==> config.mk <==
export PLATFORM = ihp-sg13g2
export DESIGN_NAME = key_grid_placer_flat
export DESIGN_NICKNAME = d
export VERILOG_FILES = /design/src/rtl/key_grid_placer_if.sv /design/src/rtl/key_grid_placer.sv /design/src/flat_wrapper.sv
export SDC_FILE = /design/constraint.sdc
export NUM_CORES = 1
export LEC_CHECK = 0
export ABC_AREA = 1
export BUFFER_PORTS_ARGS = -buffer_cell sg13g2_buf_1
export CORE_MARGIN = 20
export CORE_UTILIZATION = 45
export CTS_CLUSTER_SIZE = 8
export DETAILED_ROUTE_END_ITERATION = 7
export PLACE_DENSITY = 0.66
export REMOVE_ABC_BUFFERS = 1
export SYNTH_ARGS = -nofsm -noshare
export SYNTH_HDL_FRONTEND = slang
export SYNTH_SLANG_ARGS = --single-unit
export TNS_END_PERCENT = 10
==> constraint.sdc <==
create_clock -name clk25 -period 2.69 [get_ports clk25]
set_input_delay 0.1345 -clock clk25 [delete_from_list [all_inputs] [get_ports clk25]]
set_output_delay 0.1345 -clock clk25 [all_outputs]
set_load 0.01 [all_outputs]
==> src/rtl/key_grid_placer_if.sv <==
// -----------------------------------------------------------------------------
// key_grid_placer_if
// Bundles the key-count input, the cursor clear and the cell/status outputs of
// key_grid_placer into one interface.
//   master modport : keyboard/test side; drives kcount and clr, observes results
//   slave  modport : the placer; consumes kcount and clr, drives results
// Signals:
//   kcount [7:0]      running key count (modulo 256)
//   clr               synchronous clear of the grid cursor
//   xi/xf/yi/yf [CW]  bounding box of the current cell
//   col/row           current grid position
//   busy              pending key steps (combinational)
//   step              one-cycle pulse per forward placement
//   full              cursor saturated at the last cell (non-wrapping mode)
// -----------------------------------------------------------------------------
interface key_grid_placer_if #(
  parameter int CW   = 10,
  parameter int COLS = 32,
  parameter int ROWS = 24
);
  localparam int COL_W = $clog2(COLS);
  localparam int ROW_W = $clog2(ROWS);

  logic [7:0]       kcount;
  logic             clr;
  logic [CW-1:0]    xi;
  logic [CW-1:0]    xf;
  logic [CW-1:0]    yi;
  logic [CW-1:0]    yf;
  logic [COL_W-1:0] col;
  logic [ROW_W-1:0] row;
  logic             busy;
  logic             step;
  logic             full;

  modport master (
    output kcount, clr,
    input  xi, xf, yi, yf, col, row, busy, step, full
  );

  modport slave (
    input  kcount, clr,
    output xi, xf, yi, yf, col, row, busy, step, full
  );
endinterface

==> src/rtl/key_grid_placer.sv <==
// -----------------------------------------------------------------------------
// key_grid_placer
// Follows the PS/2 key counter and moves a square cursor over a COLS x ROWS
// character grid, one cell per clock: forward on increments, backward on
// decrements. The bounding box of the current cell is kept in registers and
// updated incrementally (add/subtract the pitch or reload an edge value), so
// no multiplier is needed.
// Ports:
//   clk25  pixel clock, the only clock
//   rst    synchronous active-high reset (resyncs to kcount, cursor to (0,0))
//   bus    key_grid_placer_if.slave:
//            in : kcount, clr
//            out: xi, xf, yi, yf, col, row, busy, step, full
// -----------------------------------------------------------------------------
module key_grid_placer #(
  parameter int CW   = 10,
  parameter int X0   = 0,
  parameter int Y0   = 0,
  parameter int SQ_W = 16,
  parameter int SQ_H = 16,
  parameter int GAP  = 4,
  parameter int COLS = 32,
  parameter int ROWS = 24,
  parameter int WRAP = 0
) (
  input  logic                clk25,
  input  logic                rst,
  key_grid_placer_if.slave    bus
);

  localparam int COL_W = $clog2(COLS);
  localparam int ROW_W = $clog2(ROWS);

  // Far edges of the grid, used for the range check below.
  localparam longint X_END = longint'(X0) + longint'(COLS - 1) * longint'(SQ_W + GAP)
                             + longint'(SQ_W) - 64'sd1;
  localparam longint Y_END = longint'(Y0) + longint'(ROWS - 1) * longint'(SQ_H + GAP)
                             + longint'(SQ_H) - 64'sd1;
  localparam longint CW_LIMIT = 64'sd1 <<< CW;

  // Grid must fit inside the coordinate range.
  if (X_END >= CW_LIMIT) begin : g_x_range_bad
    $fatal(1, "key_grid_placer: x extent does not fit in CW bits");
  end
  if (Y_END >= CW_LIMIT) begin : g_y_range_bad
    $fatal(1, "key_grid_placer: y extent does not fit in CW bits");
  end
  if ((COLS < 2) || (ROWS < 2)) begin : g_grid_bad
    $fatal(1, "key_grid_placer: COLS and ROWS must be at least 2");
  end

  localparam logic [CW-1:0]    X0_C       = CW'(X0);
  localparam logic [CW-1:0]    Y0_C       = CW'(Y0);
  localparam logic [CW-1:0]    SQW_M1_C   = CW'(SQ_W - 1);
  localparam logic [CW-1:0]    SQH_M1_C   = CW'(SQ_H - 1);
  localparam logic [CW-1:0]    PITCH_X_C  = CW'(SQ_W + GAP);
  localparam logic [CW-1:0]    PITCH_Y_C  = CW'(SQ_H + GAP);
  // Left edge of the last column, reloaded when backing over a row boundary.
  localparam logic [CW-1:0]    XLAST_C    = CW'(X0 + (COLS - 1) * (SQ_W + GAP));
  localparam logic [COL_W-1:0] COLS_M1_C  = COL_W'(COLS - 1);
  localparam logic [ROW_W-1:0] ROWS_M1_C  = ROW_W'(ROWS - 1);
  localparam logic [COL_W-1:0] COL_ZERO_C = {COL_W{1'b0}};
  localparam logic [ROW_W-1:0] ROW_ZERO_C = {ROW_W{1'b0}};

  logic [7:0]       kprev_q, kprev_d;
  logic [COL_W-1:0] col_q, col_d;
  logic [ROW_W-1:0] row_q, row_d;
  logic [CW-1:0]    xi_q, xi_d;
  logic [CW-1:0]    xf_q, xf_d;
  logic [CW-1:0]    yi_q, yi_d;
  logic [CW-1:0]    yf_q, yf_d;
  logic             full_q, full_d;
  logic             step_q, step_d;

  logic [7:0]       delta_s;
  logic             fwd_s;
  logic             bwd_s;

  // Modulo-256 distance to the keyboard count; the top bit selects direction.
  assign delta_s = bus.kcount - kprev_q;
  assign fwd_s   = (delta_s != 8'd0) && !delta_s[7];
  assign bwd_s   = delta_s[7];

  // Next-state logic: clr > forward step > backward step > hold.
  always_comb begin
    kprev_d = kprev_q;
    col_d   = col_q;
    row_d   = row_q;
    xi_d    = xi_q;
    xf_d    = xf_q;
    yi_d    = yi_q;
    yf_d    = yf_q;
    full_d  = full_q;
    step_d  = 1'b0;

    if (bus.clr) begin
      kprev_d = bus.kcount;
      col_d   = COL_ZERO_C;
      row_d   = ROW_ZERO_C;
      xi_d    = X0_C;
      xf_d    = X0_C + SQW_M1_C;
      yi_d    = Y0_C;
      yf_d    = Y0_C + SQH_M1_C;
      full_d  = 1'b0;
    end else if (fwd_s) begin
      kprev_d = kprev_q + 8'd1;
      step_d  = 1'b1;
      if (col_q < COLS_M1_C) begin
        col_d = col_q + COL_W'(1);
        xi_d  = xi_q + PITCH_X_C;
        xf_d  = xf_q + PITCH_X_C;
      end else if (row_q < ROWS_M1_C) begin
        col_d = COL_ZERO_C;
        xi_d  = X0_C;
        xf_d  = X0_C + SQW_M1_C;
        row_d = row_q + ROW_W'(1);
        yi_d  = yi_q + PITCH_Y_C;
        yf_d  = yf_q + PITCH_Y_C;
      end else if (WRAP != 0) begin
        col_d = COL_ZERO_C;
        row_d = ROW_ZERO_C;
        xi_d  = X0_C;
        xf_d  = X0_C + SQW_M1_C;
        yi_d  = Y0_C;
        yf_d  = Y0_C + SQH_M1_C;
      end else begin
        // Saturate: the position stays on the last cell, only the flag moves.
        full_d = 1'b1;
      end
    end else if (bwd_s) begin
      kprev_d = kprev_q - 8'd1;
      if (full_q) begin
        // The first backspace after saturation only consumes the overflow key.
        full_d = 1'b0;
      end else if (col_q > COL_ZERO_C) begin
        col_d = col_q - COL_W'(1);
        xi_d  = xi_q - PITCH_X_C;
        xf_d  = xf_q - PITCH_X_C;
      end else if (row_q > ROW_ZERO_C) begin
        col_d = COLS_M1_C;
        xi_d  = XLAST_C;
        xf_d  = XLAST_C + SQW_M1_C;
        row_d = row_q - ROW_W'(1);
        yi_d  = yi_q - PITCH_Y_C;
        yf_d  = yf_q - PITCH_Y_C;
      end else begin
        col_d = col_q;
      end
    end else begin
      kprev_d = kprev_q;
    end
  end

  // State register with synchronous reset that resyncs to the current count.
  always_ff @(posedge clk25) begin
    if (rst) begin
      kprev_q <= bus.kcount;
      col_q   <= COL_ZERO_C;
      row_q   <= ROW_ZERO_C;
      xi_q    <= X0_C;
      xf_q    <= X0_C + SQW_M1_C;
      yi_q    <= Y0_C;
      yf_q    <= Y0_C + SQH_M1_C;
      full_q  <= 1'b0;
      step_q  <= 1'b0;
    end else begin
      kprev_q <= kprev_d;
      col_q   <= col_d;
      row_q   <= row_d;
      xi_q    <= xi_d;
      xf_q    <= xf_d;
      yi_q    <= yi_d;
      yf_q    <= yf_d;
      full_q  <= full_d;
      step_q  <= step_d;
    end
  end

  assign bus.xi   = xi_q;
  assign bus.xf   = xf_q;
  assign bus.yi   = yi_q;
  assign bus.yf   = yf_q;
  assign bus.col  = col_q;
  assign bus.row  = row_q;
  assign bus.full = full_q;
  assign bus.step = step_q;
  // Pending work is visible immediately, before the next edge acts on it.
  assign bus.busy = (kprev_q != bus.kcount);

endmodule

==> src/flat_wrapper.sv <==
// flat-port wrapper written by rule: the top's interface ports become plain ports
module key_grid_placer_flat 
#(
  parameter int CW   = 10,
  parameter int X0   = 0,
  parameter int Y0   = 0,
  parameter int SQ_W = 16,
  parameter int SQ_H = 16,
  parameter int GAP  = 4,
  parameter int COLS = 32,
  parameter int ROWS = 24,
  parameter int WRAP = 0
)
  (clk25, rst, bus_kcount, bus_clr, bus_xi, bus_xf, bus_yi, bus_yf, bus_col, bus_row, bus_busy, bus_step, bus_full);
  key_grid_placer_if #(.CW(CW), .COLS(COLS), .ROWS(ROWS)) bus_i ();
  input  logic clk25;
  input  logic rst;
  input wire logic [$bits(bus_i.kcount)-1:0] bus_kcount;
  input wire logic [$bits(bus_i.clr)-1:0] bus_clr;
  output wire logic [$bits(bus_i.xi)-1:0] bus_xi;
  output wire logic [$bits(bus_i.xf)-1:0] bus_xf;
  output wire logic [$bits(bus_i.yi)-1:0] bus_yi;
  output wire logic [$bits(bus_i.yf)-1:0] bus_yf;
  output wire logic [$bits(bus_i.col)-1:0] bus_col;
  output wire logic [$bits(bus_i.row)-1:0] bus_row;
  output wire logic [$bits(bus_i.busy)-1:0] bus_busy;
  output wire logic [$bits(bus_i.step)-1:0] bus_step;
  output wire logic [$bits(bus_i.full)-1:0] bus_full;
  assign bus_i.kcount = bus_kcount;
  assign bus_i.clr = bus_clr;
  assign bus_xi = bus_i.xi;
  assign bus_xf = bus_i.xf;
  assign bus_yi = bus_i.yi;
  assign bus_yf = bus_i.yf;
  assign bus_col = bus_i.col;
  assign bus_row = bus_i.row;
  assign bus_busy = bus_i.busy;
  assign bus_step = bus_i.step;
  assign bus_full = bus_i.full;
  key_grid_placer #(.CW(CW), .X0(X0), .Y0(Y0), .SQ_W(SQ_W), .SQ_H(SQ_H), .GAP(GAP), .COLS(COLS), .ROWS(ROWS), .WRAP(WRAP)) u_core (.clk25(clk25), .rst(rst), .bus(bus_i));
endmodule
==> ihp-sg13g2_excerpts/config.mk <==
# From ihp-sg13g2/config.mk (excerpt)
# A value set with ?= is a default, which the design's own settings replace.
export DONT_USE_CELLS += \
sg13g2_lgcp_1 \
sg13g2_sighold \
sg13g2_slgcp_1 \
sg13g2_dfrbp_2
export IO_PLACER_V ?= Metal2
export IO_PLACER_H ?= Metal3
export CORE_MARGIN ?= 17.5
export PLACE_DENSITY ?= 0.65
export MIN_ROUTING_LAYER    ?= Metal2
export MAX_ROUTING_LAYER    ?= Metal5
==> ihp-sg13g2_excerpts/tech.lef <==
# From ihp-sg13g2/lef/sg13g2_tech.lef (excerpt)
LAYER Metal1
  TYPE ROUTING ;
  DIRECTION HORIZONTAL ;
  PITCH 0.42 ;
  WIDTH 0.16 ;
END Metal1
LAYER Metal2
  TYPE ROUTING ;
  DIRECTION VERTICAL ;
  PITCH 0.48 ;
  WIDTH 0.20 ;
END Metal2
LAYER Metal3
  TYPE ROUTING ;
  DIRECTION HORIZONTAL ;
  PITCH 0.42 ;
  WIDTH 0.20 ;
END Metal3
LAYER Metal4
  TYPE ROUTING ;
  DIRECTION VERTICAL ;
  PITCH 0.48 ;
  WIDTH 0.20 ;
END Metal4
LAYER Metal5
  TYPE ROUTING ;
  DIRECTION HORIZONTAL ;
  PITCH 0.42 ;
  WIDTH 0.20 ;
END Metal5
# From ihp-sg13g2/lef/sg13g2_stdcell.lef (excerpt)
SITE CoreSite
  CLASS CORE ;
  SIZE 0.48 BY 3.78 ;
END CoreSite
==> ihp-sg13g2_excerpts/setRC.tcl <==
# From ihp-sg13g2/setRC.tcl (excerpt)
# kohm/um and pF/um, for estimates until the routed wires are extracted.
set_layer_rc -layer Metal2 -resistance 2.53519E-03 -capacitance 1.69121E-04
set_layer_rc -layer Metal3 -resistance 1.54329E-03 -capacitance 1.82832E-04
set_layer_rc -layer Metal4 -resistance 6.31424E-04 -capacitance 1.66454E-04
set_layer_rc -layer Metal5 -resistance 6.84051E-04 -capacitance 8.57431E-05
set_wire_rc -signal -resistance 2.07259E-03 -capacitance 1.73072E-04
set_wire_rc -clock -resistance 2.48603E-03 -capacitance 1.44812E-04
==> ihp-sg13g2_excerpts/cells.lib <==
/* An excerpt, not the whole library; the values are those that the flow read. It holds, for a
   selection of cell families, the type with the most instances after synthesis of the first run. It
   also covers part of the worst setup path after synthesis of the first run. Delay tables are given
   for some arcs of that path, cut to the rows and columns near its slews and loads. Where several
   tables fit an arc's edges, the slowest sets its delay; tables that set no delay on this path are
   left out. The other tables are samples, cut to their first index points. Everything else is left
   out. */
/* ihp-sg13g2/lib/sg13g2_stdcell_typ_1p20V_25C.lib */
library (sg13g2_stdcell_typ_1p20V_25C) {
  delay_model : table_lookup;
  capacitive_load_unit (1,pf);
  leakage_power_unit : "1pW";
  time_unit : "1ns";
  voltage_unit : "1V";
  input_threshold_pct_fall : 50;
  input_threshold_pct_rise : 50;
  nom_temperature : 25;
  nom_voltage : 1.2;
  output_threshold_pct_fall : 50;
  output_threshold_pct_rise : 50;
  slew_lower_threshold_pct_fall : 20;
  slew_lower_threshold_pct_rise : 20;
  slew_upper_threshold_pct_fall : 80;
  slew_upper_threshold_pct_rise : 80;
  operating_conditions (sg13g2_stdcell_typ_1p20V_25C) {
    process : 1;
    temperature : 25;
    voltage : 1.2;
  }
  power_lut_template (POWER_7x7ds1) {
    variable_1 : input_transition_time;
    variable_2 : total_output_net_capacitance;
  }
  lu_table_template (TIMING_DELAY_7x7ds1) {
    variable_1 : input_net_transition;
    variable_2 : total_output_net_capacitance;
  }
  power_lut_template (passive_POWER_7x1ds1) {
    variable_1 : input_transition_time;
  }
  cell (sg13g2_a21oi_1) {
    area : 9.072;
    cell_leakage_power : 114.477;
    pin (Y) {
      direction : "output";
      function : "!((A1*A2)+B1)";
      max_capacitance : 0.3;
      internal_power () {
        related_pin : "B1";
        rise_power (POWER_7x7ds1) {
          index_1 ("0.0186, 0.0966");
          index_2 ("0.001, 0.0234, 0.039");
          values ( \
            "0.00220478, 0.00264468, 0.0026041", \
            "0.00214634, 0.00240001, 0.00244723" \
          );
        }
      }
    }
    pin (A1) {
      direction : "input";
      capacitance : 0.00301392;
    }
    pin (A2) {
      direction : "input";
      capacitance : 0.00304949;
    }
    pin (B1) {
      direction : "input";
      capacitance : 0.00287829;
    }
  }
  cell (sg13g2_and2_1) {
    area : 9.072;
    pin (X) {
      direction : "output";
      function : "(A*B)";
      max_capacitance : 0.3;
      timing () {
        related_pin : "A";
        timing_sense : positive_unate;
        timing_type : combinational;
        cell_rise (TIMING_DELAY_7x7ds1) {
          index_1 ("0.0186, 0.0966");
          index_2 ("0.001, 0.0234");
          values ( \
            "0.0662975, 0.135082", \
            "0.0984872, 0.168245" \
          );
        }
      }
    }
    pin (A) {
      direction : "input";
      capacitance : 0.00254256;
    }
    pin (B) {
      direction : "input";
      capacitance : 0.00253612;
    }
  }
  cell (sg13g2_buf_8) {
    area : 23.5872;
    pin (X) {
      direction : "output";
      function : "A";
      max_capacitance : 2.4;
      timing () {
        related_pin : "A";
        timing_sense : positive_unate;
        timing_type : combinational;
        cell_fall (TIMING_DELAY_7x7ds1) {
          index_1 ("0.0186, 0.0966, 0.174");
          index_2 ("0.001, 0.1872");
          values ( \
            "0.0630408, 0.128584", \
            "0.100198, 0.166951", \
            "0.124937, 0.193854" \
          );
        }
      }
    }
    pin (A) {
      direction : "input";
      capacitance : 0.00856578;
    }
  }
  cell (sg13g2_dfrbpq_1) {
    area : 48.9888;
    cell_leakage_power : 510.516;
    pin (Q) {
      direction : "output";
      function : "IQ";
      max_capacitance : 0.3;
    }
    pin (CLK) {
      direction : "input";
      capacitance : 0.00276968;
      internal_power () {
        rise_power (passive_POWER_7x1ds1) {
          index_1 ("0.0186, 0.0966");
          values ( \
            "0.0110468, 0.0106605" \
          );
        }
      }
    }
    pin (D) {
      direction : "input";
      capacitance : 0.00141962;
    }
    pin (RESET_B) {
      direction : "input";
      capacitance : 0.00508666;
    }
    ff (IQ,IQN) {
      clear : "RESET_B'";
      clocked_on : "CLK";
      next_state : "D";
    }
  }
  cell (sg13g2_inv_1) {
    area : 5.4432;
    cell_leakage_power : 63.0032;
    pin (Y) {
      direction : "output";
      function : "!(A)";
      max_capacitance : 0.3;
    }
    pin (A) {
      direction : "input";
      capacitance : 0.00286745;
    }
  }
  cell (sg13g2_nand2_1) {
    area : 7.2576;
    cell_leakage_power : 81.2456;
    pin (Y) {
      direction : "output";
      function : "!(A*B)";
      max_capacitance : 0.3;
    }
    pin (A) {
      direction : "input";
      capacitance : 0.00288593;
    }
    pin (B) {
      direction : "input";
      capacitance : 0.00297812;
    }
  }
  cell (sg13g2_nand2_2) {
    area : 10.8864;
    pin (Y) {
      direction : "output";
      function : "!(A*B)";
      max_capacitance : 0.6;
      timing () {
        related_pin : "A";
        timing_sense : negative_unate;
        timing_type : combinational;
        cell_rise (TIMING_DELAY_7x7ds1) {
          index_1 ("0.0186, 0.0966");
          index_2 ("0.001, 0.0468");
          values ( \
            "0.0204448, 0.0866931", \
            "0.0389719, 0.129352" \
          );
        }
      }
    }
    pin (A) {
      direction : "input";
      capacitance : 0.00559162;
    }
    pin (B) {
      direction : "input";
      capacitance : 0.00571313;
    }
  }
  cell (sg13g2_o21ai_1) {
    area : 9.072;
    cell_leakage_power : 126.64;
    pin (Y) {
      direction : "output";
      function : "!((A1+A2)*B1)";
      max_capacitance : 0.3;
      timing () {
        related_pin : "B1";
        timing_sense : negative_unate;
        timing_type : combinational;
        when : "(!A1 * A2)";
        cell_fall (TIMING_DELAY_7x7ds1) {
          index_1 ("0.0186, 0.0966");
          index_2 ("0.001, 0.0234, 0.039");
          values ( \
            "0.0305325, 0.125421, 0.189685", \
            "0.0513187, 0.164905, 0.230136" \
          );
        }
      }
    }
    pin (A1) {
      direction : "input";
      capacitance : 0.00337155;
    }
    pin (A2) {
      direction : "input";
      capacitance : 0.0033406;
    }
    pin (B1) {
      direction : "input";
      capacitance : 0.00320963;
    }
  }
}
* Word level (Yosys, flattened, before mapping)
Index checks and enable logic that the tools add are counted.
** Storage, ports and cells
- Bits in registers :: 60
- Bits of input ports :: 11
** Cells by class
- Add/sub/neg operators :: 15
- $lt $le $gt $ge :: 4
- Equality and inequality tests :: 7
- Mux-type cells :: 51
- Reductions and logical operators :: 11
** Operator list (count)
- $mux W10 :: 28
- $mux W5 :: 14
- $add A10 B5 Y10 const B :: 4
- $sub A10 B5 Y10 const B :: 4
- $mux W8 :: 4
- $add A5 B1 Y5 const B :: 2
- $gt A5 B1 Y1 const B :: 2
- $lt A5 B5 Y1 const B :: 2
- $sub A5 B1 Y5 const B :: 2
- $add A8 B1 Y8 const B :: 1
- $ne A2 B2 Y1 const B :: 4
- $ne A8 B8 Y1 :: 1
- $reduce_bool A8 Y1 :: 1
- $sub A8 B1 Y8 const B :: 1
- $sub A8 B8 Y8 :: 1
- $reduce_and A6 Y1 :: 1
- $mux W1 :: 5
- $reduce_and A4 Y1 :: 1
- $reduce_bool A2 Y1 :: 2
- $reduce_bool A4 Y1 :: 1
- $ne A3 B3 Y1 const B :: 1
- $reduce_and A3 Y1 :: 1
- $reduce_bool A3 Y1 :: 1
- $ne A2 B1 Y1 const B :: 1
- other kinds (3) :: 3

* Logic depth before layout (Yosys ltp)
Gate-level depths: netlist of the first run.
- Depth in word-level cells :: 6
- Depth in mapped cells :: 24
- Depth with buffers taken out :: 22

* Worst setup path before layout of the first run
OpenSTA, ideal clock, no wires.
- Path type :: reg-to-reg
- Start :: reg u_core.kprev_q[3]
- End :: reg u_core.yf_q[9] (netlist: u_core.bus.yf[9])
- Arrival :: 1.505 ns
- Slack :: 1.066 ns
- Cell stages (with the launch flop) :: 23
- Buffers on the path :: 2
- Cell sequence :: dfrbpq_1 inv_2 nand2_1 nor2b_2 nand2_2 nand2_2 nand2_2 nand2_2 nand3_1 nand2_2 nand2_2 buf_8 inv_8 nand2b_1 o21ai_1 and2_1 and2_1 buf_4 o21ai_1 a21oi_1 nand3_1 nand2_1 nor2_1
** Between the ends
- Longest elaborated chain between the ends :: 5
- Elaborated cells on any way between the ends :: 12
- Classes of those cells :: add/sub (1); eq/ne (4); mux (1); reduce/logical (6)
** RTL lines
- start: declaration :: RTL line key_grid_placer.sv:65 : logic [7:0] kprev_q, kprev_d;
- start signal: assignment :: RTL line key_grid_placer.sv:157 : kprev_q <= bus.kcount;
- start signal: assignment :: RTL line key_grid_placer.sv:167 : kprev_q <= kprev_d;
- $sub A8 B8 Y8 (*) :: RTL line key_grid_placer.sv:80 : assign delta_s = bus.kcount - kprev_q;
- $reduce_bool A8 Y1 or $logic_not A1 Y1 (tied branches) :: RTL line key_grid_placer.sv:81 : assign fwd_s = (delta_s != 8'd0) && !delta_s[7];
- $logic_and A1 B1 Y1 :: RTL line key_grid_placer.sv:81
- $ne A2 B2 Y1 (no source line), or another cell as far along
- $reduce_and A6 Y1 (no source line)
- end signal: assignment :: RTL line key_grid_placer.sv:163 : yf_q <= Y0_C + SQH_M1_C;
- end signal: assignment :: RTL line key_grid_placer.sv:173 : yf_q <= yf_d;
- end: declaration :: RTL line key_grid_placer.sv:71 : logic [CW-1:0] yf_q, yf_d;
Every way passes the cells marked *; elsewhere a longest branch is shown, timed or not.
A chain may end at the register's enable or synchronous reset.

* Worst setup path in the final report of the first run
Same ends and word-level chain as after synthesis.

* The excerpt's cells in the synthesized netlist of the first run
** Instances and area
- a21oi_1 :: count 57, area 517.1 um^2
- nand2_1 :: count 57, area 413.7 um^2
- dfrbpq_1 :: count 53, area 2596.4 um^2
- o21ai_1 :: count 53, area 480.8 um^2
- inv_1 :: count 53, area 288.5 um^2
- nand2_2 :: count 19, area 206.8 um^2
- buf_8 :: count 8, area 188.7 um^2
- and2_1 :: count 3, area 27.2 um^2
- other types (24) :: count 219, area 2238.3 um^2
- total :: count 522, area 6957.5 um^2

* Cell delays on the worst setup path before layout of the first run
OpenSTA, ideal clock, no wires.
** Launch
- Path type :: reg-to-reg
- Clock arrival at the launching flip-flop :: 0.0000 ns
** Arc by arc
- dfrbpq_1 :: pins CLK to Q, transitions rise to rise, slew at the input 0.0000 ns, fanout 4, output load 0.0151 pF, arc delay 0.1882 ns, arrival at the output 0.1882 ns
- inv_2 :: pins A to Y, transitions rise to fall, slew at the input 0.0711 ns, fanout 3, output load 0.0116 pF, arc delay 0.0457 ns, arrival at the output 0.2340 ns
- nand2_1 :: pins A to Y, transitions fall to rise, slew at the input 0.0326 ns, fanout 1, output load 0.0027 pF, arc delay 0.0317 ns, arrival at the output 0.2657 ns
- nor2b_2 :: pins B_N to Y, transitions rise to rise, slew at the input 0.0242 ns, fanout 1, output load 0.0060 pF, arc delay 0.0959 ns, arrival at the output 0.3616 ns
- nand2_2 :: pins B to Y, transitions rise to fall, slew at the input 0.0467 ns, fanout 1, output load 0.0055 pF, arc delay 0.0524 ns, arrival at the output 0.4140 ns
- nand2_2 :: pins A to Y, transitions fall to rise, slew at the input 0.0315 ns, fanout 1, output load 0.0057 pF, arc delay 0.0307 ns, arrival at the output 0.4447 ns
- nand2_2 :: pins A to Y, transitions rise to fall, slew at the input 0.0361 ns, fanout 1, output load 0.0055 pF, arc delay 0.0428 ns, arrival at the output 0.4875 ns
- nand2_2 :: pins A to Y, transitions fall to rise, slew at the input 0.0395 ns, fanout 2, output load 0.0086 pF, arc delay 0.0375 ns, arrival at the output 0.5249 ns
- nand3_1 :: pins A to Y, transitions rise to fall, slew at the input 0.0390 ns, fanout 1, output load 0.0055 pF, arc delay 0.0784 ns, arrival at the output 0.6034 ns
- nand2_2 :: pins B to Y, transitions fall to rise, slew at the input 0.0732 ns, fanout 7, output load 0.0241 pF, arc delay 0.0813 ns, arrival at the output 0.6846 ns
- nand2_2 :: pins A to Y, transitions rise to fall, slew at the input 0.0701 ns, fanout 1, output load 0.0084 pF, arc delay 0.0601 ns, arrival at the output 0.7447 ns
- buf_8 :: pins A to X, transitions fall to fall, slew at the input 0.0463 ns, fanout 9, output load 0.0560 pF, arc delay 0.0957 ns, arrival at the output 0.8404 ns
- inv_8 :: pins A to Y, transitions fall to rise, slew at the input 0.0370 ns, fanout 3, output load 0.0176 pF, arc delay 0.0263 ns, arrival at the output 0.8667 ns
- nand2b_1 :: pins B to Y, transitions rise to fall, slew at the input 0.0200 ns, fanout 2, output load 0.0060 pF, arc delay 0.0594 ns, arrival at the output 0.9261 ns
- o21ai_1 :: pins B1 to Y, transitions fall to rise, slew at the input 0.0499 ns, fanout 1, output load 0.0025 pF, arc delay 0.0417 ns, arrival at the output 0.9677 ns
- and2_1 :: pins A to X, transitions rise to rise, slew at the input 0.0670 ns, fanout 1, output load 0.0025 pF, arc delay 0.0910 ns, arrival at the output 1.0588 ns
- and2_1 :: pins A to X, transitions rise to rise, slew at the input 0.0263 ns, fanout 1, output load 0.0039 pF, arc delay 0.0782 ns, arrival at the output 1.1370 ns
- buf_4 :: pins A to X, transitions rise to rise, slew at the input 0.0305 ns, fanout 8, output load 0.0238 pF, arc delay 0.0958 ns, arrival at the output 1.2329 ns
- o21ai_1 :: pins B1 to Y, transitions rise to fall, slew at the input 0.0412 ns, fanout 1, output load 0.0028 pF, arc delay 0.0446 ns, arrival at the output 1.2775 ns
- a21oi_1 :: pins B1 to Y, transitions fall to rise, slew at the input 0.0468 ns, fanout 2, output load 0.0059 pF, arc delay 0.0840 ns, arrival at the output 1.3615 ns
- nand3_1 :: pins A to Y, transitions rise to fall, slew at the input 0.0803 ns, fanout 1, output load 0.0028 pF, arc delay 0.0760 ns, arrival at the output 1.4376 ns
- nand2_1 :: pins A to Y, transitions fall to rise, slew at the input 0.0591 ns, fanout 1, output load 0.0030 pF, arc delay 0.0403 ns, arrival at the output 1.4779 ns
- nor2_1 :: pins B to Y, transitions rise to fall, slew at the input 0.0339 ns, fanout 1, output load 0.0014 pF, arc delay 0.0272 ns, arrival at the output 1.5051 ns
** End of the path
- Arrival :: 1.5051 ns
- Data required time :: 2.5710 ns
- Slack :: 1.0659 ns

==> impl_metrics.yaml, run 1 <==
finish:
  final_cell_mix: "86 x buf_1, 57 x nand2_1, 57 x a21oi_1"
  synthToLayoutAreaGrowth_pct: 11.5
  fin_nets: 656
  fill_cells: 915
  drive_above_1_share_pct: 6.50
  final_common_cell: "buf_1"
  diodes: 0
  seq_area_um2: 2600
  multi_input_area_um2: 3620
drt:
  drt-metal2-wl_mm: 7.06
  routed-wl-metal3_mm: 5.60
  ant_nets: 0
  viasPerCell: 5.48
  vias: 3543
  metal4_length_um: 247
  drc_errors: 0
  wire_per_inst_um: 20.0
  drt_pass1_iterations: 4
  first_iter_violations: 156
  wl_mm: 12.9
die:
  start_util_pct: 46.5
  rows: 32
  core_area_um2: 15000
  die-area_um2: 27000
  die_width_um: 164
  io_pins: 64
  nWellTaps: 0
  fp.dieH_um: 164
pwr:
  leakagePower_uw: 0.474
  powerDensity_nw_per_um2: 467
  power.total_uw: 3630
  ir_drop_uv: 6060
setup_path:
  crit_path_max_incr_delay_ns: 0.23
  endpoint_kind: "flip-flop"
  critical_path.max_fanout: 8
  critPathMostFrequentCell: "nand2_2"
  worstPathRequired_ns: 2.82
  crit_chain: "inv_2 > nand2_1 > nor2b_2 > nand2_2 > nand2_2 > nand2_2 > nand2_2 > nand3_1 > nand2_2 > nand2_2 > inv_8 > buf_1 > buf_1 > nand2b_1 > nand3_1 > nand2_2 > nand2_1 > nand2_2 > o21ai_1 > nand3_1 > nand2_1 > nor2_1"
  worstSetupPathType: "reg2reg"
  critical_path.startpoint_type: "flip-flop"
  crit_family: "simple AND/OR/NAND/NOR gates"
  critPathBufInv: 4
  cp.arrival_ns: 2.33
  worst_path_max_delay_cell: "dfrbpq_1"
global_routing:
  use_metal2_pct: 17.5
  grt_pass1_vias: 3479
  grt-ovfl-total: 0
  grtUsagemetal3_pct: 10.4
  grt_max_degree: 9
  grt_util_all_layers_pct: 6.78
  antenna_found_initial: 0
  grt_pass1_wl_mm: 21.2
  busiest_layer: "Metal2"
  metal4_usage_pct: 0
yosys:
  synth_area_leaders: "dfrbpq_1 37%, a21oi_1 7.4%, xnor2_1 7.3%, o21ai_1 6.9%, nand2_1 5.9%"
  ys_types: 32
  synth_largest_area_cell: "dfrbpq_1"
  avgSynthCellArea_um2: 13.3
  synth_top_area_share_pct: 37.3
  synth.cell_area_um2: 6960
  ys_seq_area_share_pct: 37.3
  ys_warn_count: 1
  syn-instance-count: 522
  synth-seq-cells: 53
timing:
  setup_violations: 0
  drv_fanout: 0
  tightest_slew_ns: 0.401
  grt_setup_unrepaired: "false"
  fin_tns_setup_ns: 0
  timing.final.crit_share_pct: 81.8
  timing.slew.headroom_pct: 84.0
  slew_violations: 0
  skew_ns: 0.00845
  hold_viol_final: 0
  period_minus_slack_ns: 2.20
  fmax_mhz: 455
outcome:
  outcome: "complete, no violations"
clocking:
  cts_root_buf: "buf_4"
  post_cts_resized: 0
  ctsHoldBuffers: 0
  numCtsBuffers: 9
  cts_tree: "built"
  htreeDepth: 3
  clk_pin_slew_ns: 0.06
  postCtsSetupRepairBufs: 0
  clock_latency_ns: 0.24
  cts_num_sinks: 53
  cts_buffer_depth: 2
placement:
  gp_congestion: 0.485
  place_hpwl_mm: 10.3
  io_buffers: 57
run:
  max-cap-violations: 0
hold_path:
  min_path_type: "in2reg"
-- layout make-up --
type,instances,share of cell area [%]
timing repair buffer,87,8.16
tie,59,5.52
clock buffer,9,1.68
clock inverter,3,0.210
multi-input combinational,377,46.6
inverter,58,4.37
sequential,53,33.5
-- cells in the mapped netlist --
cell type and n:
nand3b_1 2, a221oi_1 3, a21oi_2 1, nor2_1 50, and3_1 3, nor3_1 7
nand3_1 25, buf_2 4, nand2_2 19, nor2b_2 2, nand2b_1 11, tiehi 1
and2_1 3, nor3_2 1, nor2_2 4, xor2_1 11, buf_4 3, inv_8 1
xnor2_1 35, dfrbpq_1 53, nand4_1 5, o21ai_1 53, inv_1 53, a21oi_1 57
buf_1 17, nor2b_1 9, inv_2 3, tielo 1, inv_4 1, nand2_1 57
buf_8 8, a22oi_1 19
-- routing by layer --
layer   up-vias  share of wire, %
Metal2     1546                55
Metal3       58                43
Metal1     1939                 -
Metal5        -                 0
Metal4        0               1.9
-- power breakdown --
group	internal, uW	total [uW]	switching [uW]
Clock	127	308	180
Combinational	681	1810	1130
Sequential	1350	1510	155
Total	2160	3630	1460
-- kinds of logic after synthesis --
| group | after synthesis | share of synthesized area (%) |
|---|---|---|
| AO/OA/AOI/OAI | 133 | 18.1 |
| XOR/XNOR | 46 | 9.60 |
| buffers and inverters | 90 | 10.5 |
| flip-flops | 53 | 37.3 |
| other | 2 | 0.209 |
| AND/OR/NAND/NOR | 198 | 24.2 |
-- tightest hold or removal path, delay by kind of cell --
| family | cells | cell delay [ns] |
|---|---|---|
| buffers and inverters | 2 | 0.13 |
| AOI/OAI and AO/OA | 1 | 0.06 |
-- registers in the layout, indices dropped and copies added (netlist names) --
name             count
u_core.bus.step      1
u_core.kprev_q       8
u_core.bus.xi        8
u_core.bus.row       5
u_core.bus.yi        8
u_core.bus.full      1
u_core.bus.xf        9
u_core.bus.col       5
u_core.bus.yf        8
-- path summary, 6_finish.rpt --
path	startpoint	endpoint	slack, ns	depth (start not counted)
worst max-delay path	u_core.kprev_q[3]	u_core.bus.yf[9]	0.49	22
worst min-delay path	bus_kcount[0]	u_core.kprev_q[0]	0.10	3
worst max register to register	u_core.kprev_q[3]	u_core.bus.yf[9]	0.49	22
worst min register to register	u_core.bus.yf[9]	u_core.bus.yf[9]	0.31	2
-- through the flow --
step	std cells	worst slack, ns	hold WS [ns]	util [%]	cell area (um2)
final	646	0.491	0.104	51.8	7760
after global routing	646	0.211	0.0867	51.8	7760
after CTS	646	0.480	0.0881	51.8	7760
after detailed placement	634	0.481	0.295	50.8	7610
after global placement	634	0.580	0.292	50.8	7610
after floorplan	547	0.303	0.257	-	6980
(Power assumes the default switching activity.)
==> inputs of run 2 (changes only) <==
Clock period 2.69 ns to 2.28 ns, I/O delays scaled along.
==> run 2 against run 1 <==
- critical path depth did not move
- hold slack got worse by 0.028 ns
- cell count increased by 0.15%
- fmax increased by 5.9%
- count of clock-buffer cells in the layout unchanged
- clock skew grew 0.00086 ns
- non-clock buffer count increased by 1
- routed wire length rose by 0.47%
- register-to-register slack got worse by 0.29 ns
- utilization grew 0.15 points
- flip-flop and latch count did not move
- setup slack worse by 0.29 ns
- largest power group unchanged
- highest routed layer is now Metal5
==> impl_metrics.yaml, run 2 (synthesized netlist as in run 1, its figures left out) <==
outcome:
  outcome: "complete, no violations"
global_routing:
  grt_pass1_wl_mm: 20.8
  grt_util_all_layers_pct: 6.62
  antenna_found_initial: 0
  grt_pass1_vias: 3479
  grt-ovfl-total: 0
  grt_max_degree: 9
timing:
  finalWorstSetupSlack_ns: 0.204
  grt_setup_unrepaired: "true"
  drv_fanout: 0
  slew_violations: 0
  timing.slew.headroom_pct: 85.1
  hold_viol_final: 0
  skew_ns: 0.00932
  period_minus_slack_ns: 2.08
  tightest_slew_ns: 0.373
  fmax_mhz: 482
  timing.final.crit_share_pct: 91.1
  fin_tns_setup_ns: 0
  setup_violations: 0
placement:
  place_hpwl_mm: 10.4
  io_buffers: 57
  dp_slack_ns: 0.115
  gp_congestion: 0.488
drt:
  vias: 3566
  wl_mm: 13.0
  wire_per_inst_um: 20.0
  drc_errors: 0
  drt_pass1_iterations: 4
  ant_nets: 0
  first_iter_violations: 117
  viasPerCell: 5.51
finish:
  final_cell_mix: "81 x buf_1, 57 x a21oi_1, 56 x nand2_1, 56 x inv_1, 55 x tiehi"
  synthToLayoutAreaGrowth_pct: 11.8
  largest_reg_flops: 9
  diodes: 0
  fin_nets: 657
  final_common_cell: "buf_1"
  multi_input_area_um2: 3620
  fill_cells: 919
  drive_above_1_share_pct: 7.57
  seq_area_um2: 2600
setup_path:
  critical_path.max_fanout: 7
  critical_path.startpoint_type: "flip-flop"
  r2r_end: "u_core.bus.yf[9]"
  cp.arrival_ns: 2.20
  r2r_start: "u_core.kprev_q[3]"
  critPathMostFrequentCell: "nand2_2"
  crit_cells: 22
  worst_path_max_delay_cell: "dfrbpq_1"
  crit_path_max_incr_delay_ns: 0.23
  worstPathRequired_ns: 2.41
  critPathBufInv: 3
  endpoint_kind: "flip-flop"
  cp-endpoint: "u_core.bus.yf[9]"
  startpoint: "u_core.kprev_q[3]"
  reg2reg_depth: 22
  crit_chain: "inv_2 > nand2_1 > nor2b_2 > nand2_2 > nand2_2 > nand2_2 > nand2_2 > nand2_2 > nand2_2 > nand2_2 > nand2_2 > buf_2 > buf_1 > nand3_1 > nand3_1 > nand2_2 > nand2_1 > nand2_2 > o21ai_1 > nand3_1 > nand2_1 > nor2_1"
  rrSetupSlack_ns: 0.20
  worstSetupPathType: "reg2reg"
  crit_family: "simple AND/OR/NAND/NOR gates"
die:
  nWellTaps: 0
  core_area_um2: 15000
  fp.dieH_um: 164
  die-area_um2: 27000
  io_pins: 64
  die_width_um: 164
  start_util_pct: 46.5
  rows: 32
pwr:
  swShare_pct: 40.3
  power.total_uw: 4310
  ir_drop_uv: 9300
  comb_power_share_pct: 50.3
  pwr-share-seq_pct: 41.3
  powerDensity_nw_per_um2: 553
  p_clk_share_pct: 8.4
  leakagePower_uw: 0.473
  power.internal_uw: 2570
  p_sw_uw: 1740
clocking:
  clk_pin_slew_ns: 0.06
  cts_root_buf: "buf_4"
  numCtsBuffers: 9
  htreeDepth: 3
  clock_latency_ns: 0.24
  cts_buffer_depth: 2
  ctsHoldBuffers: 0
  cts_tree: "built"
  cts_num_sinks: 53
run:
  max-cap-violations: 0
hold_path:
  min_path_type: "in2reg"
run 2: cell types whose count changed in the layout (fill, tap and decap cells not counted), sizes merged:
| cell | delta |
|---|---|
| buf | +1 |
run 2: worst register-to-register path: stages, from the launching register on:
cell and delay, ns:
dfrbpq_1 0.23, inv_2 0.06, nand2_1 0.04, nor2b_2 0.10, nand2_2 0.05, nand2_2 0.03, nand2_2 0.04, nand2_2 0.04
nand2_2 0.05, nand2_2 0.03, nand2_2 0.11, nand2_2 0.15, buf_2 0.15, buf_1 0.14, nand3_1 0.15, nand3_1 0.11
nand2_2 0.07, nand2_1 0.05, nand2_2 0.06, o21ai_1 0.12, nand3_1 0.10, nand2_1 0.04, nor2_1 0.04
run 2: per-stage QoR:
stage	hold WS, ns	utilization [%]	cell area (um2)	std cells
2_1_floorplan	0.237	-	6980	547
3_3_place_gp	0.295	50.9	7620	635
3_5_place_dp	0.298	50.9	7620	635
4_1_cts	0.0587	51.9	7770	647
5_1_grt	0.0559	52.0	7780	647
6_report	0.0760	52.0	7780	647
run 2: layout make-up:
class	instances	area share (%)
multi-input cells	377	46.5
repair buffers	88	8.37
clock inverters	3	0.210
flip-flops and latches	53	33.4
inverters	58	4.36
clock buffers	9	1.68
tie cells	59	5.50
run 2: worst min-delay path by stage:
stage,startpoint,depth (start not counted),to
detailed placement,u_core.bus.yi[9],2,u_core.bus.yi[9]
floorplan,bus_kcount[0],2,u_core.kprev_q[0]
global route,bus_kcount[0],3,u_core.kprev_q[0]
global placement,u_core.bus.yf[9],2,u_core.bus.yf[9]
CTS,bus_kcount[0],3,u_core.kprev_q[0]
finish,bus_kcount[0],3,u_core.kprev_q[0]
run 2: what timing repair did:
item | 4_1_cts | 5_1_grt
gates resized for setup | 0 | 5
setup endpoints to repair | 0 | 17
setup buffers | 0 | 0
run 2: power by group through the flow:
stage	Combinational [uW]	Clock [uW]	Sequential, uW
floorplan	1510	0	1810
global placement	2080	0	1790
detailed placement	2150	0	1800
CTS	2160	384	1780
global route	2440	415	1810
finish	2170	362	1780
run 2: routing by layer:
| layer | wire, um | track usage, % | share of wire, % | vias to the layer above |
|---|---|---|---|---|
| Metal5 | 2 | 0 | 0.015 | - |
| Metal4 | 340 | 0 | 2.6 | 2 |
| Metal3 | 5760 | 10.6 | 44 | 61 |
| Metal2 | 6870 | 16.6 | 53 | 1562 |
| Metal1 | - | - | - | 1941 |
==> inputs of run 3 (changes only) <==
Settings changed: BUFFER_PORTS_ARGS -buffer_cell sg13g2_buf_1 to unset, DONT_BUFFER_PORTS set to 1, PLACE_DENSITY 0.66 to unset.
==> run 3 against run 2 <==
- hold slack worse by 0.061 ns
- setup slack better by 0.051 ns
- sequential power is 5% higher
- highest routed layer is now Metal4
==> impl_metrics.yaml, run 3 (synthesized netlist as in run 1, its figures left out) <==
outcome:
  outcome: "complete, no violations"
timing:
  timing.final.crit_share_pct: 88.8
  drv_fanout: 0
  grt_setup_unrepaired: "false"
  tightest_slew_ns: 0.362
  hold_viol_final: 0
  finalWorstSetupSlack_ns: 0.254
  timing.slew.headroom_pct: 85.6
  skew_ns: 0.00937
  slew_violations: 0
  setup_violations: 0
  period_minus_slack_ns: 2.03
  fmax_mhz: 494
drt:
  ant_nets: 0
  wire_per_inst_um: 21.7
  first_iter_violations: 148
  wl_mm: 12.9
  drc_errors: 0
  drt_pass1_iterations: 4
  viasPerCell: 5.63
  vias: 3359
placement:
  gp_congestion: 0.483
  io_buffers: 0
  place_hpwl_mm: 10.3
  dp_slack_ns: 0.159
global_routing:
  grt_max_degree: 9
  grt_util_all_layers_pct: 6.80
  grt_pass1_vias: 3335
  grt_pass1_wl_mm: 21.1
  grt-ovfl-total: 0
  antenna_found_initial: 0
die:
  start_util_pct: 46.5
  die-area_um2: 27000
  rows: 32
  die_width_um: 164
  core_area_um2: 15000
  nWellTaps: 0
  io_pins: 64
  fp.dieH_um: 164
finish:
  drive_above_1_share_pct: 8.21
  fin_nets: 607
  utilization_pct: 49.7
  diodes: 0
  final_cell_mix: "57 x nand2_1, 57 x a21oi_1, 56 x inv_1"
  synthToLayoutAreaGrowth_pct: 7.07
  largest_reg_flops: 9
clocking:
  numCtsBuffers: 9
  cts_root_buf: "buf_4"
  clk_pin_slew_ns: 0.06
  cts_buffer_depth: 2
  clock_latency_ns: 0.24
  htreeDepth: 3
  cts_tree: "built"
  cts_num_sinks: 53
pwr:
  leakagePower_uw: 0.491
  powerDensity_nw_per_um2: 565
  ir_drop_uv: 10300
run:
  max-cap-violations: 0
setup_path:
  rrSetupSlack_ns: 0.25
  critical_path.max_fanout: 8
  worstSetupPathType: "reg2reg"
  worstPathRequired_ns: 2.40
  endpoint_kind: "flip-flop"
  critical_path.startpoint_type: "flip-flop"
  cp.arrival_ns: 2.14
hold_path:
  min_path_type: "in2reg"
## run 3: cell types whose count changed in the layout (fill, tap and decap cells not counted)
cell,delta
dlygate4sd3_1,+3
nand2_1,+1
buf_4,+1
nand2_2,-1
buf_1,-54
## run 3: path summary, 6_finish.rpt
kind                           from  cells past startpoint                end
setup / recovery  u_core.kprev_q[3]                     22   u_core.bus.xf[5]
hold reg to reg    u_core.bus.yi[9]                      2   u_core.bus.yi[9]
setup reg to reg  u_core.kprev_q[3]                     22   u_core.bus.xf[5]
hold / removal        bus_kcount[5]                      2  u_core.kprev_q[5]
## run 3: power breakdown
| group | switching (uW) | internal, uW |
|---|---|---|
| clock | 207 | 150 |
| sequential | 271 | 1600 |
| combinational | 1210 | 770 |
| total | 1690 | 2520 |
## run 3: metal layers
metal   routed length [um]  vias to the layer above  part of all wire (%)  global-route usage, %
Metal3                5730                       54                    44                   11.0
Metal2                6970                     1467                    54                   16.6
Metal4                 247                        0                   1.9                  0.153
Metal5                   0                        -                     0                      0
Metal1                   -                     1838                     -                      -
## run 3: per-stage QoR
step	instances	setup TNS, ns	cell area (um2)	total power (uW)	hold slack, ns
2_1_floorplan	547	-1.73	6980	3310	0.237
3_3_place_gp	579	0	7220	3810	0.254
3_5_place_dp	579	0	7220	3850	0.258
4_1_cts	592	0	7380	4220	0.000197
5_1_grt	597	0	7450	4560	0.00160
6_report	597	0	7450	4210	0.0146
## run 3: worst max-delay path: stages, from the launching register on
cell and delay (ns):
dfrbpq_1 0.23, inv_2 0.06, nand2_1 0.04, nor2b_2 0.10, nand2_2 0.06, nand2_2 0.03, nand2_2 0.05, nand2_2 0.04
nand2_2 0.05, nand2_2 0.03, nand2_2 0.11, nand2_2 0.07, buf_4 0.11, inv_8 0.03, nor3_2 0.08, nand4_1 0.14
nand2b_1 0.12, nand2_1 0.13, inv_4 0.07, buf_2 0.11, buf_2 0.11, o21ai_1 0.09, a21oi_1 0.04
## run 3: timing repair
item / 4_1_cts / 5_1_grt
endpoints found under the hold margin: 1 / 2
hold buffers: 1 / 2
setup buffers: 0 / 3
endpoints found under the setup margin: 0 / 11
gates resized for setup: 0 / 1
## run 3: final cells by class
cell class	instances	area, um2
Fill cell	937	7530
Sequential cell	53	2600
Inverter	58	339
Tie cell	59	428
Timing Repair Buffer	38	323
Clock buffer	9	131
Multi-Input combinational cell	377	3620
Clock inverter	3	16.3
